===== src/rtl/demosaic_pkg.sv =====
// Constants shared by the demosaic pipeline blocks: default pixel width,
// line-start border policies and a counter-width helper.
package demosaic_pkg;
    localparam int PIX_W_DEFAULT = 10;

    localparam int BORDER_NONE = 0;
    localparam int BORDER_ZERO = 1;
    localparam int BORDER_REPL = 2;

    // Width of a counter that must hold 0..n inclusive.
    function automatic int cnt_w(input int n);
        return (n < 1) ? 1 : $clog2(n + 1);
    endfunction
endpackage


===== src/rtl/window_shift_buffer_if.sv =====
// Column-in / window-out bundle between the line buffers, the sliding window
// and the interpolation kernels.
interface window_shift_buffer_if
    import demosaic_pkg::*;
#(
    parameter int DATA_W = PIX_W_DEFAULT,
    parameter int ROWS   = 3,
    parameter int COLS   = 3
);
    logic                          in_valid;
    logic                          in_sol;
    logic [ROWS*DATA_W-1:0]        in_col;
    logic [ROWS*COLS*DATA_W-1:0]   win_out;
    logic                          out_valid;
    logic                          out_sol;

    modport master (
        output in_valid, in_sol, in_col,
        input  win_out, out_valid, out_sol
    );

    modport slave (
        input  in_valid, in_sol, in_col,
        output win_out, out_valid, out_sol
    );
endinterface


===== src/rtl/window_row_shift.sv =====
// One window row: COLS pixel registers, oldest in slice 0, newest in the top slice,
// with shift, zero-preset and replicate-preset loads of the older columns.
module window_row_shift #(
    parameter int DATA_W = 10,
    parameter int COLS   = 3
) (
    input  logic                     clk,
    input  logic                     rst_n,
    input  logic                     shift_en,
    input  logic                     zero_load,
    input  logic                     repl_load,
    input  logic [DATA_W-1:0]        din,
    output logic [COLS*DATA_W-1:0]   row_out
);
    logic [COLS*DATA_W-1:0] row_reg;
    logic [COLS*DATA_W-1:0] row_next;

    genvar gi;
    generate
        for (gi = 0; gi < COLS; gi++) begin : g_col
            if (gi == COLS - 1) begin : g_newest
                assign row_next[gi*DATA_W +: DATA_W] = din;
            end else begin : g_older
                // Presets only matter on a line start; otherwise take the younger neighbour.
                assign row_next[gi*DATA_W +: DATA_W] =
                    zero_load ? {DATA_W{1'b0}} :
                    repl_load ? din :
                                row_reg[(gi+1)*DATA_W +: DATA_W];
            end
        end
    endgenerate

    always_ff @(posedge clk) begin
        if (!rst_n) begin
            row_reg <= '0;
        end else if (shift_en) begin
            row_reg <= row_next;
        end
    end

    assign row_out = row_reg;
endmodule


===== src/rtl/window_shift_buffer.sv =====
// Sliding ROWS x COLS pixel window fed one column per accepted beat; tracks the
// fill level since line start to flag complete windows.
module window_shift_buffer
    import demosaic_pkg::*;
#(
    parameter int DATA_W      = PIX_W_DEFAULT,
    parameter int ROWS        = 3,
    parameter int COLS        = 3,
    parameter int BORDER_MODE = BORDER_NONE
) (
    input  logic                  clk,
    input  logic                  rst_n,
    window_shift_buffer_if.slave  bus
);
    localparam int               CNT_W    = cnt_w(COLS);
    localparam logic [CNT_W-1:0] CNT_FULL = CNT_W'(COLS);
    localparam logic [CNT_W-1:0] CNT_ONE  = CNT_W'(1);

    logic             zero_load;
    logic             repl_load;
    logic [CNT_W-1:0] fill_cnt_reg;
    logic [CNT_W-1:0] fill_cnt_next;
    logic             out_valid_reg;
    logic             out_valid_next;
    logic             out_sol_reg;
    logic             out_sol_next;

    assign zero_load = bus.in_sol && (BORDER_MODE == BORDER_ZERO);
    assign repl_load = bus.in_sol && (BORDER_MODE == BORDER_REPL);

    genvar gi;
    generate
        for (gi = 0; gi < ROWS; gi++) begin : g_row
            window_row_shift #(
                .DATA_W (DATA_W),
                .COLS   (COLS)
            ) u_row (
                .clk       (clk),
                .rst_n     (rst_n),
                .shift_en  (bus.in_valid),
                .zero_load (zero_load),
                .repl_load (repl_load),
                .din       (bus.in_col[gi*DATA_W +: DATA_W]),
                .row_out   (bus.win_out[gi*COLS*DATA_W +: COLS*DATA_W])
            );
        end
    endgenerate

    // A zero count means no line start seen since reset, so it must not advance.
    always_comb begin
        fill_cnt_next = fill_cnt_reg;
        if (bus.in_valid) begin
            if (bus.in_sol) begin
                fill_cnt_next = CNT_ONE;
            end else if (fill_cnt_reg != '0 && fill_cnt_reg != CNT_FULL) begin
                fill_cnt_next = fill_cnt_reg + CNT_ONE;
            end
        end
        out_valid_next = bus.in_valid && (fill_cnt_next != '0) &&
                         ((BORDER_MODE != BORDER_NONE) || (fill_cnt_next == CNT_FULL));
        out_sol_next   = bus.in_valid && bus.in_sol;
    end

    always_ff @(posedge clk) begin
        if (!rst_n) begin
            fill_cnt_reg  <= '0;
            out_valid_reg <= 1'b0;
            out_sol_reg   <= 1'b0;
        end else begin
            fill_cnt_reg  <= fill_cnt_next;
            out_valid_reg <= out_valid_next;
            out_sol_reg   <= out_sol_next;
        end
    end

    assign bus.out_valid = out_valid_reg;
    assign bus.out_sol   = out_sol_reg;
endmodule


===== src/flat_wrapper.sv =====
// flat-port wrapper written by rule: the top's interface ports become plain ports
module window_shift_buffer_flat import demosaic_pkg::*;
#(
    parameter int DATA_W      = PIX_W_DEFAULT,
    parameter int ROWS        = 3,
    parameter int COLS        = 3,
    parameter int BORDER_MODE = BORDER_NONE
)
  (clk, rst_n, bus_in_valid, bus_in_sol, bus_in_col, bus_win_out, bus_out_valid, bus_out_sol);
  window_shift_buffer_if #(.DATA_W(DATA_W), .ROWS(ROWS), .COLS(COLS)) bus_i ();
  input  logic clk;
  input  logic rst_n;
  input wire logic [$bits(bus_i.in_valid)-1:0] bus_in_valid;
  input wire logic [$bits(bus_i.in_sol)-1:0] bus_in_sol;
  input wire logic [$bits(bus_i.in_col)-1:0] bus_in_col;
  output wire logic [$bits(bus_i.win_out)-1:0] bus_win_out;
  output wire logic [$bits(bus_i.out_valid)-1:0] bus_out_valid;
  output wire logic [$bits(bus_i.out_sol)-1:0] bus_out_sol;
  assign bus_i.in_valid = bus_in_valid;
  assign bus_i.in_sol = bus_in_sol;
  assign bus_i.in_col = bus_in_col;
  assign bus_win_out = bus_i.win_out;
  assign bus_out_valid = bus_i.out_valid;
  assign bus_out_sol = bus_i.out_sol;
  window_shift_buffer #(.DATA_W(DATA_W), .ROWS(ROWS), .COLS(COLS), .BORDER_MODE(BORDER_MODE)) u_core (.clk(clk), .rst_n(rst_n), .bus(bus_i));
endmodule

===== config.mk =====
export PLATFORM = ihp-sg13g2
export DESIGN_NAME = window_shift_buffer_flat
export DESIGN_NICKNAME = d
export VERILOG_FILES = /design/src/rtl/demosaic_pkg.sv /design/src/rtl/window_shift_buffer_if.sv /design/src/rtl/window_row_shift.sv /design/src/rtl/window_shift_buffer.sv /design/src/flat_wrapper.sv
export SDC_FILE = /design/constraint.sdc
export NUM_CORES = 1
export LEC_CHECK = 0
export CORE_UTILIZATION = 45
export CTS_BUF_LIST = sg13g2_buf_8 sg13g2_buf_16
export CTS_CLUSTER_DIAMETER = 200
export DETAILED_ROUTE_END_ITERATION = 16
export DONT_BUFFER_PORTS = 1
export GPL_TIMING_DRIVEN = 1
export PLACE_DENSITY_LB_ADDON = 0.05
export SYNTH_ARGS = -nofsm -noshare
export SYNTH_HDL_FRONTEND = slang
export SYNTH_SLANG_ARGS = --single-unit

===== constraint.sdc =====
create_clock -name clk -period 1.6 [get_ports clk]
set_input_delay 0.08 -clock clk [delete_from_list [all_inputs] [get_ports clk]]
set_output_delay 0.08 -clock clk [all_outputs]
set_load 0.03 [all_outputs]

==> summary.md, run 1 <==
| Metric | Value |
|---|---|
| Outcome | finished, violations left |
| Failing checks | hold timing, fanout limit |
| Setup CP Type | flip-flop to flip-flop |
| Number of global-route vias before repair | 3,303 |
| Sequential-to-total area share from yosys stat | about three fifths |
| CTS Root Cell | buf_8 |
| Sink Count | between 90 and 100 |
| WP data required | 1770 ps |
| Worst-Margin Slew | between 200 and 300 ps |
| Synthesized flop and latch total | 94 |
| Routed via count | slightly above 3,000 |
| PD cells | ~570 nW/µm² |
| Fin crit share | a little over four fifths |
| Cells after synthesis | just over 400 |
| Reg clk slew, reported paths | about 30 ps |
| Post-Syn Area per Cell | 19.43 µm² |
| Total congestion overflow | 0 |
| Final number of hold-violating endpoints | 24 |
| Hold path startpoint | bus_in_valid |
| Worst-path cell chain | nand2_1, dlygate4sd3_1, a21oi_1, dlygate4sd3_1 |
| Fin util | approximately three fifths |
| Share of cells above drive strength 1 | approximately a tenth |
| Via-to-Cell Ratio | 5.161 |
| Crit path launch | u_core.g_row[0].u_row.row_out[20] |
| Final wirelength | between 15,000 and 20,000 µm |
| Post-synth top flop | dfrbpq_1 |
| Cts hold-fix bufs | 84 |
| Worst hold slack | -44.96 ps |
| Post-layout min period | between 1000 and 1500 ps |
| DRC | 0 |
| Largest register FFs | 90 |
| Layout Nets | 637 |
| PostCTS Resize Cnt | 0 |
| First-pass GRT wire length | 23,720 µm |
| Synth area leaders | dfrbpq_1 (59%), nand2b_1 (10%), a21oi_2 (8.3%), nand2_1 (8.3%), a21oi_1 (5.4%) |
| Die width | about 170 µm |
| I/O Buffers | 0 |
| Top Ports | approximately 130 |
| Full die area | 27,960 µm² |
| Count leader, synth | dfrbpq_1 |
| # diodes | 0 |
| Slowest CP cell | dlygate4sd3_1 |
| Leak | 486.3 nW |
| Crit Path Max Fanout | 3 |
| Clock Latency Late Sink | about 300 ps |
| Fin worst setup slack | between 200 and 300 ps |
| Core ar. | 16,900 µm² |
| Tapcells | 0 |
| Max-cap violations | 0 |
| Fin Clk Skew | around 14 ps |
| Initial core utilization | a little under half |
| Critical Path End Type | flip-flop |
| Die Ht | 167.2 µm |
| DR iter-0 viols | ~130 |
| Design area | ~10,000 µm² |
| Max-fanout violation count | 1 |
| Yosys cell types | 19 |
| CTS H-tree depth | 4 |
| TritonCTS buffer count | 17 |
| TritonCTS clock tree | done |
| Post-DRT Antenna Nets | 0 |
| Worst VDD drop | approximately 16,000 µV |
| Placed inst area | about 8000 µm² |
| Mapped Area | about 7900 µm² |
| CP max stage delay | approximately 390 ps |
| HP Class | input port to flip-flop |
| Ys Warns | 1 |
| RSZ-0062 raised after global routing | false |
| Gpl congestion | between 0.5 and 0.6 |
| Hpwl dp | roughly 9600 µm |
| Wire length per cell | around 26 µm |
| TNS Setup | 0 ps |
| Row cnt | 34 |
| Initial antenna violation count | 0 |
| Max_slew headroom | approximately nine tenths |
| Area share of the largest cell type after synthesis | 58.53% |
| Area Overhead vs Synth | 30.77% |
| Worst r2r src | u_core.g_row[0].u_row.row_out[20] |
| Crit start category | flip-flop |
| # fillers | between 800 and 900 |
| Final setup viols | 0 |
| Most frequent CP cell | dlygate4sd3_1 |
| Dominant cell type by area after synthesis | dfrbpq_1 |
| Most instantiated cells after synthesis | dfrbpq_1 (94), nand2_1 (90), nand2b_1 (90), a21oi_1 (47), a21oi_2 (45) |
| Pre-CTS worst setup slack | around 860 ps |
| First-pass DRT Iterations | 4 |
| Tot GR Track Use | 7.571% |
| WP data arrival | roughly 1500 ps |
| Final Max Tran Viols | 0 |
| Max clock buf depth | 2 |
| Largest net degree at the start of global routing | a little over 80 |
| F_max | 743.0 MHz |
| Post-CTS setup buffers | 0 |
## area by class of cell
| class | count | area, µm² | share of cell area (%) |
|---|---|---|---|
| tie cells | 94 | 682.2 | 6.631 |
| repair buffers | 116 | 1613 | 15.68 |
| multi-input cells | 278 | 2611 | 25.38 |
| clock buffers | 17 | 749.3 | 7.284 |
| clock inverters | 2 | 10.89 | 0.1058 |
| inverters | 2 | 16.33 | 0.1587 |
| flip-flops and latches | 94 | 4605 | 44.76 |
## path summary, 6_finish.rpt
check                           depth (start not counted)                                end  slack [ps]
worst min-delay path                                    2  u_core.g_row[1].u_row.row_out[13]         -40
worst max register to register                          4  u_core.g_row[0].u_row.row_out[10]         250
worst max-delay path                                    4  u_core.g_row[0].u_row.row_out[10]         250
worst min register to register                          2   u_core.g_row[0].u_row.row_out[7]         400
## placed cells by master, fill, tap and decap left out, drive strengths merged
cell	count
dfrbpq	94
tiehi	94
a21oi	92
nand2	90
nand2b	90
dlygate4sd3	85
buf	48
inv	4
nor2	1
o21ai	1
and2	1
nor3	1
and3	1
and4	1
## cells by family (layout without fill, tap and decap cells)
logic type             count (synthesis)  in the layout  synth area share (%)
and+or+nand+nor                      185            185                 19.35
other                                  1             94               0.09225
DFF                                   94             94                 58.53
AOI/OAI and AO/OA                     93             93                 13.84
buffers and inverters                 32            137                 8.187
## critical path: cells and delay by family (launching register included)
family,cells,cell delay [ps]
AOI/OAI and AO/OA,1,80
buffers and inverters,2,780
DFF,1,290
and+or+nand+nor,1,80
## layer usage
metal	vias up	GRT usage, %	routed length [µm]
Metal1	1692	-	-
Metal2	1387	19.69	8898
Metal3	33	11.55	6649
Metal4	0	0	144
Metal5	-	0	0
## where the power goes
part / switching, W / internal, W / total (W)
logic: 0.000132 / 0.000186 / 0.000318
clock network: 0.000699 / 0.00150 / 0.00220
registers: 0.000112 / 0.00327 / 0.00338
## per-stage QoR
stage / hold slack [ps] / std cells / power, W
after CTS: 13.64 / 585 / 0.005943
after global placement: 174.1 / 482 / 0.003568
after floorplan: 167.1 / 498 / 0.003612
after detailed placement: 181.9 / 482 / 0.003572
after global routing: 7.403 / 603 / 0.006070
final: -44.96 / 603 / 0.005900
Power figures use the tool's default switching activity.
==> inputs of run 2 (changes only) <==
Settings changed: ABC_AREA set to 1.
Clock period 1.6 ns to 1.2 ns, I/O delays scaled along.
==> run 2 against run 1 <==
Net effect: critical path depth fell by 1; synthesized cell count is 1.5% higher; clock skew decreased by 4.9 ps; highest routed layer unchanged; worst hold slack better by 15 ps; the run still ends with hold timing, fanout limit unresolved; critical path type unchanged; final area shrank 2.2%; via count is 0.45% lower; register-to-register slack got worse by 40 ps; non-clock buffer count down 9; total power increased by 38%; flip-flop and latch count is the same; sequential share of layout area is 1.0 points higher.
==> summary.md, run 2 <==
| Metric | Value |
|---|---|
| Outcome | finished, violations left |
| Failing checks | hold timing, fanout limit |
| DR WL Metal4 | ~44 µm |
| Post-CTS setup buffers | 0 |
| Full die area | 26,830 µm² |
| Share of cells above drive strength 1 | between 3 and 4% |
| Busiest grt layer | Metal2 |
| Worst-Margin Slew | around 460 ps |
| DRC | 0 |
| Area share of the largest cell type after synthesis | 61.68% |
| Top Ports | 126 |
| Largest net degree at the start of global routing | around 190 |
| Max_slew headroom | between 80% and 90% |
| Synth area leaders | dfrbpq_1 (62%), a21oi_1 (11%), o21ai_1 (11%), inv_1 (6.9%), buf_8 (6.0%) |
| Mapped Area | 7466 µm² |
| Via-to-Cell Ratio | 5.181 |
| Fin Clk Skew | 8.958 ps |
| Multi-input gate area | between 1500 and 2000 µm² |
| F_max | between 1000 and 1500 MHz |
| Tapcells | 0 |
| GR Layer Usage Metal4 | 0% |
| Post-DRT Antenna Nets | 0 |
| Die Ht | approximately 160 µm |
| Storage cell area | between 4000 and 5000 µm² |
| Tot GR Track Use | between 7 and 8% |
| Total congestion overflow | 0 |
| HP Class | input port to flip-flop |
| Synthesized flop and latch total | 94 |
| Initial core utilization | a little under half |
| Worst r2r src | u_core.g_row[2].u_row.row_out[19] |
| WP data required | around 1400 ps |
| Cells after synthesis | about 410 |
| TritonCTS buffer count | 17 |
| DRT Metal2 WL | approximately 8400 µm |
| CTS Root Cell | buf_8 |
| Final number of hold-violating endpoints | 4 |
| First-pass GRT wire length | between 20,000 and 25,000 µm |
| Post-Syn Area per Cell | around 18 µm² |
| Routed via count | 3,098 |
| Sink Count | 94 |
| Worst hold slack | -30.03 ps |
| Hpwl dp | 8771 µm |
| # fillers | 794 |
| Crit start category | flip-flop |
| Post-layout min period | between 900 and 1000 ps |
| Final Max Tran Viols | 0 |
| Yosys cell types | 13 |
| Max-fanout violation count | 4 |
| Dominant cell type by area after synthesis | dfrbpq_1 |
| # diodes | 0 |
| Metal3 Wirelength | around 6500 µm |
| Layout Nets | between 600 and 700 |
| Post-route insts no fill | approximately 600 |
| Initial antenna violation count | 0 |
| Final setup viols | 0 |
| Inst Count DP | roughly 470 |
| Global routing usage on Metal3 | between 10% and 20% |
| Clock Latency Late Sink | about 300 ps |
| Setup CP Type | flip-flop to flip-flop |
| Crit path launch | u_core.g_row[2].u_row.row_out[19] |
| Hold path startpoint | bus_in_valid |
| I/O Buffers | 0 |
| Ys Warns | 1 |
| GR Util Metal2 | about a fifth |
| Worst VDD drop | about 6200 µV |
| Area Overhead vs Synth | 34.73% |
| Reg clk slew, reported paths | ~30 ps |
| Gpl congestion | roughly 0.52 |
| DR iter-0 viols | 98 |
| Most instantiated cells after synthesis | dfrbpq_1 (94), inv_1 (94), a21oi_1 (90), o21ai_1 (90), buf_8 (19) |
| First-pass DRT Iterations | 4 |
| Die width | 163.8 µm |
| TritonCTS clock tree | done |
| Placed inst area | between 7000 and 8000 µm² |
| Sequential-to-total area share from yosys stat | about three fifths |
| Fin worst setup slack | 217.6 ps |
| Number of global-route vias before repair | between 3,000 and 4,000 |
| Leak | 449.0 nW |
| Largest register FFs | 90 |
| PD cells | between 800 and 900 nW/µm² |
| Pwr Total | between 0.008 and 0.009 W |
| Critical Path End Type | flip-flop |
| Max-cap violations | 0 |
| Commonest non-fill, non-tap cell in the layout | dlygate4sd3_1 |
| PostCTS Resize Cnt | 0 |
| Crit Path Max Fanout | 3 |
| CTS H-tree depth | 4 |
| Pre-CTS worst setup slack | 565.1 ps |
| Final wirelength | between 10,000 and 15,000 µm |
| Post-synth top flop | dfrbpq_1 |
| Design area | a little over 10,000 µm² |
| RSZ-0062 raised after global routing | false |
| Core ar. | about 16,000 µm² |
| Row cnt | 33 |
| Leading cell types in the layout, fill and taps excluded | dlygate4sd3_1 (106), inv_1 (96), dfrbpq_1 (94), tiehi (94) |
| WP data arrival | between 1000 and 1500 ps |
| Fin crit share | between 80% and 90% |
| TNS Setup | 0 ps |
| Max clock buf depth | 2 |
| Wire length per cell | about 25 µm |
==> run 2: area by class of cell <==
cell class / instances / area share, %
tie cells: 94 / 6.782
clock inverters: 2 / 0.1082
flip-flops and latches: 94 / 45.78
repair buffers: 107 / 17.66
multi-input cells: 190 / 17.14
inverters: 94 / 5.087
clock buffers: 17 / 7.450
==> run 2: what timing repair did <==
action,in CTS,in global routing
endpoints found under the setup margin,0,0
endpoints found under the hold margin,94,46
hold buffers,101,6
==> run 2: metrics by stage <==
step                      util, %  hold WS [ps]
final                       62.92        -30.03
after global routing        62.92         52.86
after CTS                   62.13        -115.5
after detailed placement    47.05         129.1
after global placement      47.05         129.2
after floorplan                 -         118.7
==> run 2: critical path, stage by stage, from the launching register on <==
cell and delay [ps]:
dfrbpq_1 310, o21ai_1 90, dlygate4sd3_1 390, a21oi_1 60
==> run 2: per-layer routing <==
layer	part of all wire, %	vias up
Metal1	-	1676
Metal4	0.29	0
Metal5	0	-
Metal3	44	20
Metal2	56	1402
==> run 2: kinds of logic (layout without fill, tap and decap cells) <==
kind of cell	Yosys count	count (layout)	share of synthesized area (%)
flops	94	94	61.68
buf+inv	126	220	15.14
compound gates	181	181	22.07
other cells	1	94	0.09721
simple gates	9	9	1.021
==> run 2: worst paths after layout <==
path / slack (ps) / cells after the start / endpoint
max: 220 / 3 / u_core.g_row[2].u_row.row_out[19]
min: -30 / 2 / u_core.g_row[1].u_row.row_out[0]
max reg2reg: 220 / 3 / u_core.g_row[2].u_row.row_out[19]
min reg2reg: 290 / 2 / u_core.fill_cnt_reg[1]
==> run 2: power breakdown <==
group          switching, W  total [W]  internal, W
sequential         0.000287    0.00475      0.00446
combinational      0.000172   0.000461     0.000289
clock              0.000915    0.00291      0.00200
==> inputs of run 3 (changes only) <==
Settings changed: ABC_AREA 1 to 0.
Clock period 1.2 ns to 0.9 ns, I/O delays scaled along.
==> run 3 against run 2 <==
Net effect: the run still ends with hold timing, fanout limit unresolved; first-iteration DRC count down 26%; routed wire length fell by 0.71%; final area is 0.20% higher; critical path type is now input port to flip-flop; largest power group unchanged; via count down 3.9%; setup slack got worse by 180 ps; clock-buffer cell count did not move; sequential share of layout area is 0.091 points lower; largest cell class unchanged; total power grew 29%; register-to-register slack got worse by 150 ps.
==> summary.md, run 3 (synthesis gave the netlist of run 1 again) <==
| Metric | Value |
|---|---|
| Core ar. | roughly 17,000 µm² |
| Crit Path Max Fanout | 4 |
| Crit start category | input port |
| F_max | 1163 MHz |
| Comb pwr share | roughly 5% |
| Max_slew headroom | 83.14% |
| TritonCTS clock tree | done |
| Sw Share | 15.84% |
| HP Class | input port to flip-flop |
| Pwr Total | about 0.010 W |
| Share of cells above drive strength 1 | a little under an eighth |
| DRC | 0 |
| TritonCTS buffer count | 17 |
| Clock Latency Late Sink | 290 ps |
| Full die area | around 28,000 µm² |
| CTS Root Cell | buf_8 |
| Tot GR Track Use | 6.992% |
| TNS Setup | 0 ps |
| First-pass DRT Iterations | 4 |
| Routed via count | between 2,000 and 3,000 |
| Tapcells | 0 |
| Final Max Tran Viols | 0 |
| Failing checks | hold timing, fanout limit |
| Worst-Margin Slew | roughly 420 ps |
| RSZ-0062 raised after global routing | false |
| Final wirelength | approximately 15,000 µm |
| Layout Nets | 616 |
| # diodes | 0 |
| Die width | about 170 µm |
| Max-fanout violation count | 3 |
| Reg clk slew, reported paths | about 30 ps |
| Fin Clk Skew | 5.105 ps |
| Post-layout min period | 860.0 ps |
| Max clock buf depth | 2 |
| Top Ports | ~130 |
| Post-CTS setup buffers | 0 |
| Sink Count | 94 |
| Fin crit share | between 90% and 100% |
| Critical Path End Type | flip-flop |
| Cts hold-fix bufs | 70 |
| Flop pwr share | 57.5% |
| Pre-CTS worst setup slack | 288.1 ps |
| Total congestion overflow | 0 |
| Hpwl dp | between 9000 and 10,000 µm |
| Max-cap violations | 0 |
| Largest register FFs | 90 |
| Fin worst setup slack | roughly 40 ps |
| Wire length per cell | about 26 µm |
| Largest net degree at the start of global routing | between 150 and 200 |
| CTS H-tree depth | 4 |
| Area Overhead vs Synth | 28.11% |
| Worst hold slack | -86.82 ps |
| Row cnt | 34 |
| Leak | approximately 500 nW |
| Final setup viols | 0 |
| Pint | 0.008792 W |
| Setup CP Type | input port to flip-flop |
| Number of global-route vias before repair | 3,161 |
| Leading cell types in the layout, fill and taps excluded | dfrbpq_1 (94), tiehi (94), nand2_1 (90), nand2b_1 (90), dlygate4sd3_1 (73) |
| Clock Power Share | between 30% and 40% |
| Gpl congestion | between 0.5 and 0.6 |
| Final number of hold-violating endpoints | between 60 and 70 |
| Via-to-Cell Ratio | ~5 |
| Worst VDD drop | ~7800 µV |
| Psw | between 0.0015 and 0.002 W |
| I/O Buffers | 0 |
| Initial antenna violation count | 0 |
| WP data required | roughly 1100 ps |
| PD cells | slightly above 1000 nW/µm² |
| First-pass GRT wire length | roughly 22,000 µm |
| DR iter-0 viols | 73 |
| WP data arrival | around 1000 ps |
| PostCTS Resize Cnt | 0 |
| Post-DRT Antenna Nets | 0 |
| Outcome | finished, violations left |
| Die Ht | between 150 and 200 µm |
| Initial core utilization | a little under half |
==> run 3: cell types whose count changed in the layout (fill, tap and decap cells not counted), moves of 4 or more <==
cell | previous run | this run
dlygate4sd3_1 | 106 | 73
inv_1 | 96 | 3
buf_2 | 0 | 4
nand2_1 | 7 | 90
a21oi_2 | 1 | 45
buf_1 | 0 | 16
nand2b_1 | 0 | 90
a21oi_1 | 90 | 47
o21ai_1 | 90 | 1
==> run 3: per-layer routing <==
metal	vias to the layer above	track usage [%]	wire, µm
Metal5	-	0	0
Metal2	1323	18.37	8443
Metal3	12	10.52	6374
Metal1	1643	-	-
Metal4	0	0	50
==> run 3: worst max-delay path, cell delays in order <==
cell and delay, ps:
dlygate4sd3_1 410, and2_1 100, dlygate4sd3_1 380, nor3_1 90
==> run 3: worst paths after layout <==
| check | slack (ps) | cells past startpoint | endpoint | from |
|---|---|---|---|---|
| min reg2reg | 310 | 2 | u_core.g_row[2].u_row.row_out[4] | u_core.g_row[2].u_row.row_out[4] |
| max reg2reg | 70 | 3 | u_core.g_row[1].u_row.row_out[13] | u_core.g_row[1].u_row.row_out[23] |
| min | -90 | 2 | u_core.g_row[2].u_row.row_out[2] | bus_in_valid |
| max | 40 | 4 | u_core.fill_cnt_reg[1] | bus_in_sol |
==> run 3: metrics by stage <==
step	hold slack, ps	instances	cell area, µm²	utilization, %
2_1_floorplan	132.1	498	8542	-
3_3_place_gp	145.5	489	8081	47.81
3_5_place_dp	154.1	489	8081	47.81
4_1_cts	-106.0	578	9985	59.07
5_1_grt	4.774	582	10080	59.63
6_report	-86.82	582	10080	59.63
==> run 3: power groups by stage <==
stage               combinational (W)  clock [W]  sequential [W]
finish                       0.000526    0.00391         0.00601
detailed placement           0.000290          0         0.00607
global route                 0.000580    0.00414         0.00603
CTS                          0.000472    0.00401         0.00602
global placement             0.000285          0         0.00607
floorplan                    0.000389          0         0.00603
==> run 3: final cells by class <==
type	instances	area, µm²
fill	860	6824
clock inverter	2	10.89
inverter	2	16.33
sequential	94	4605
timing repair buffer	95	1404
tie	94	682.2
clock buffer	17	749.3
multi-input combinational	278	2611
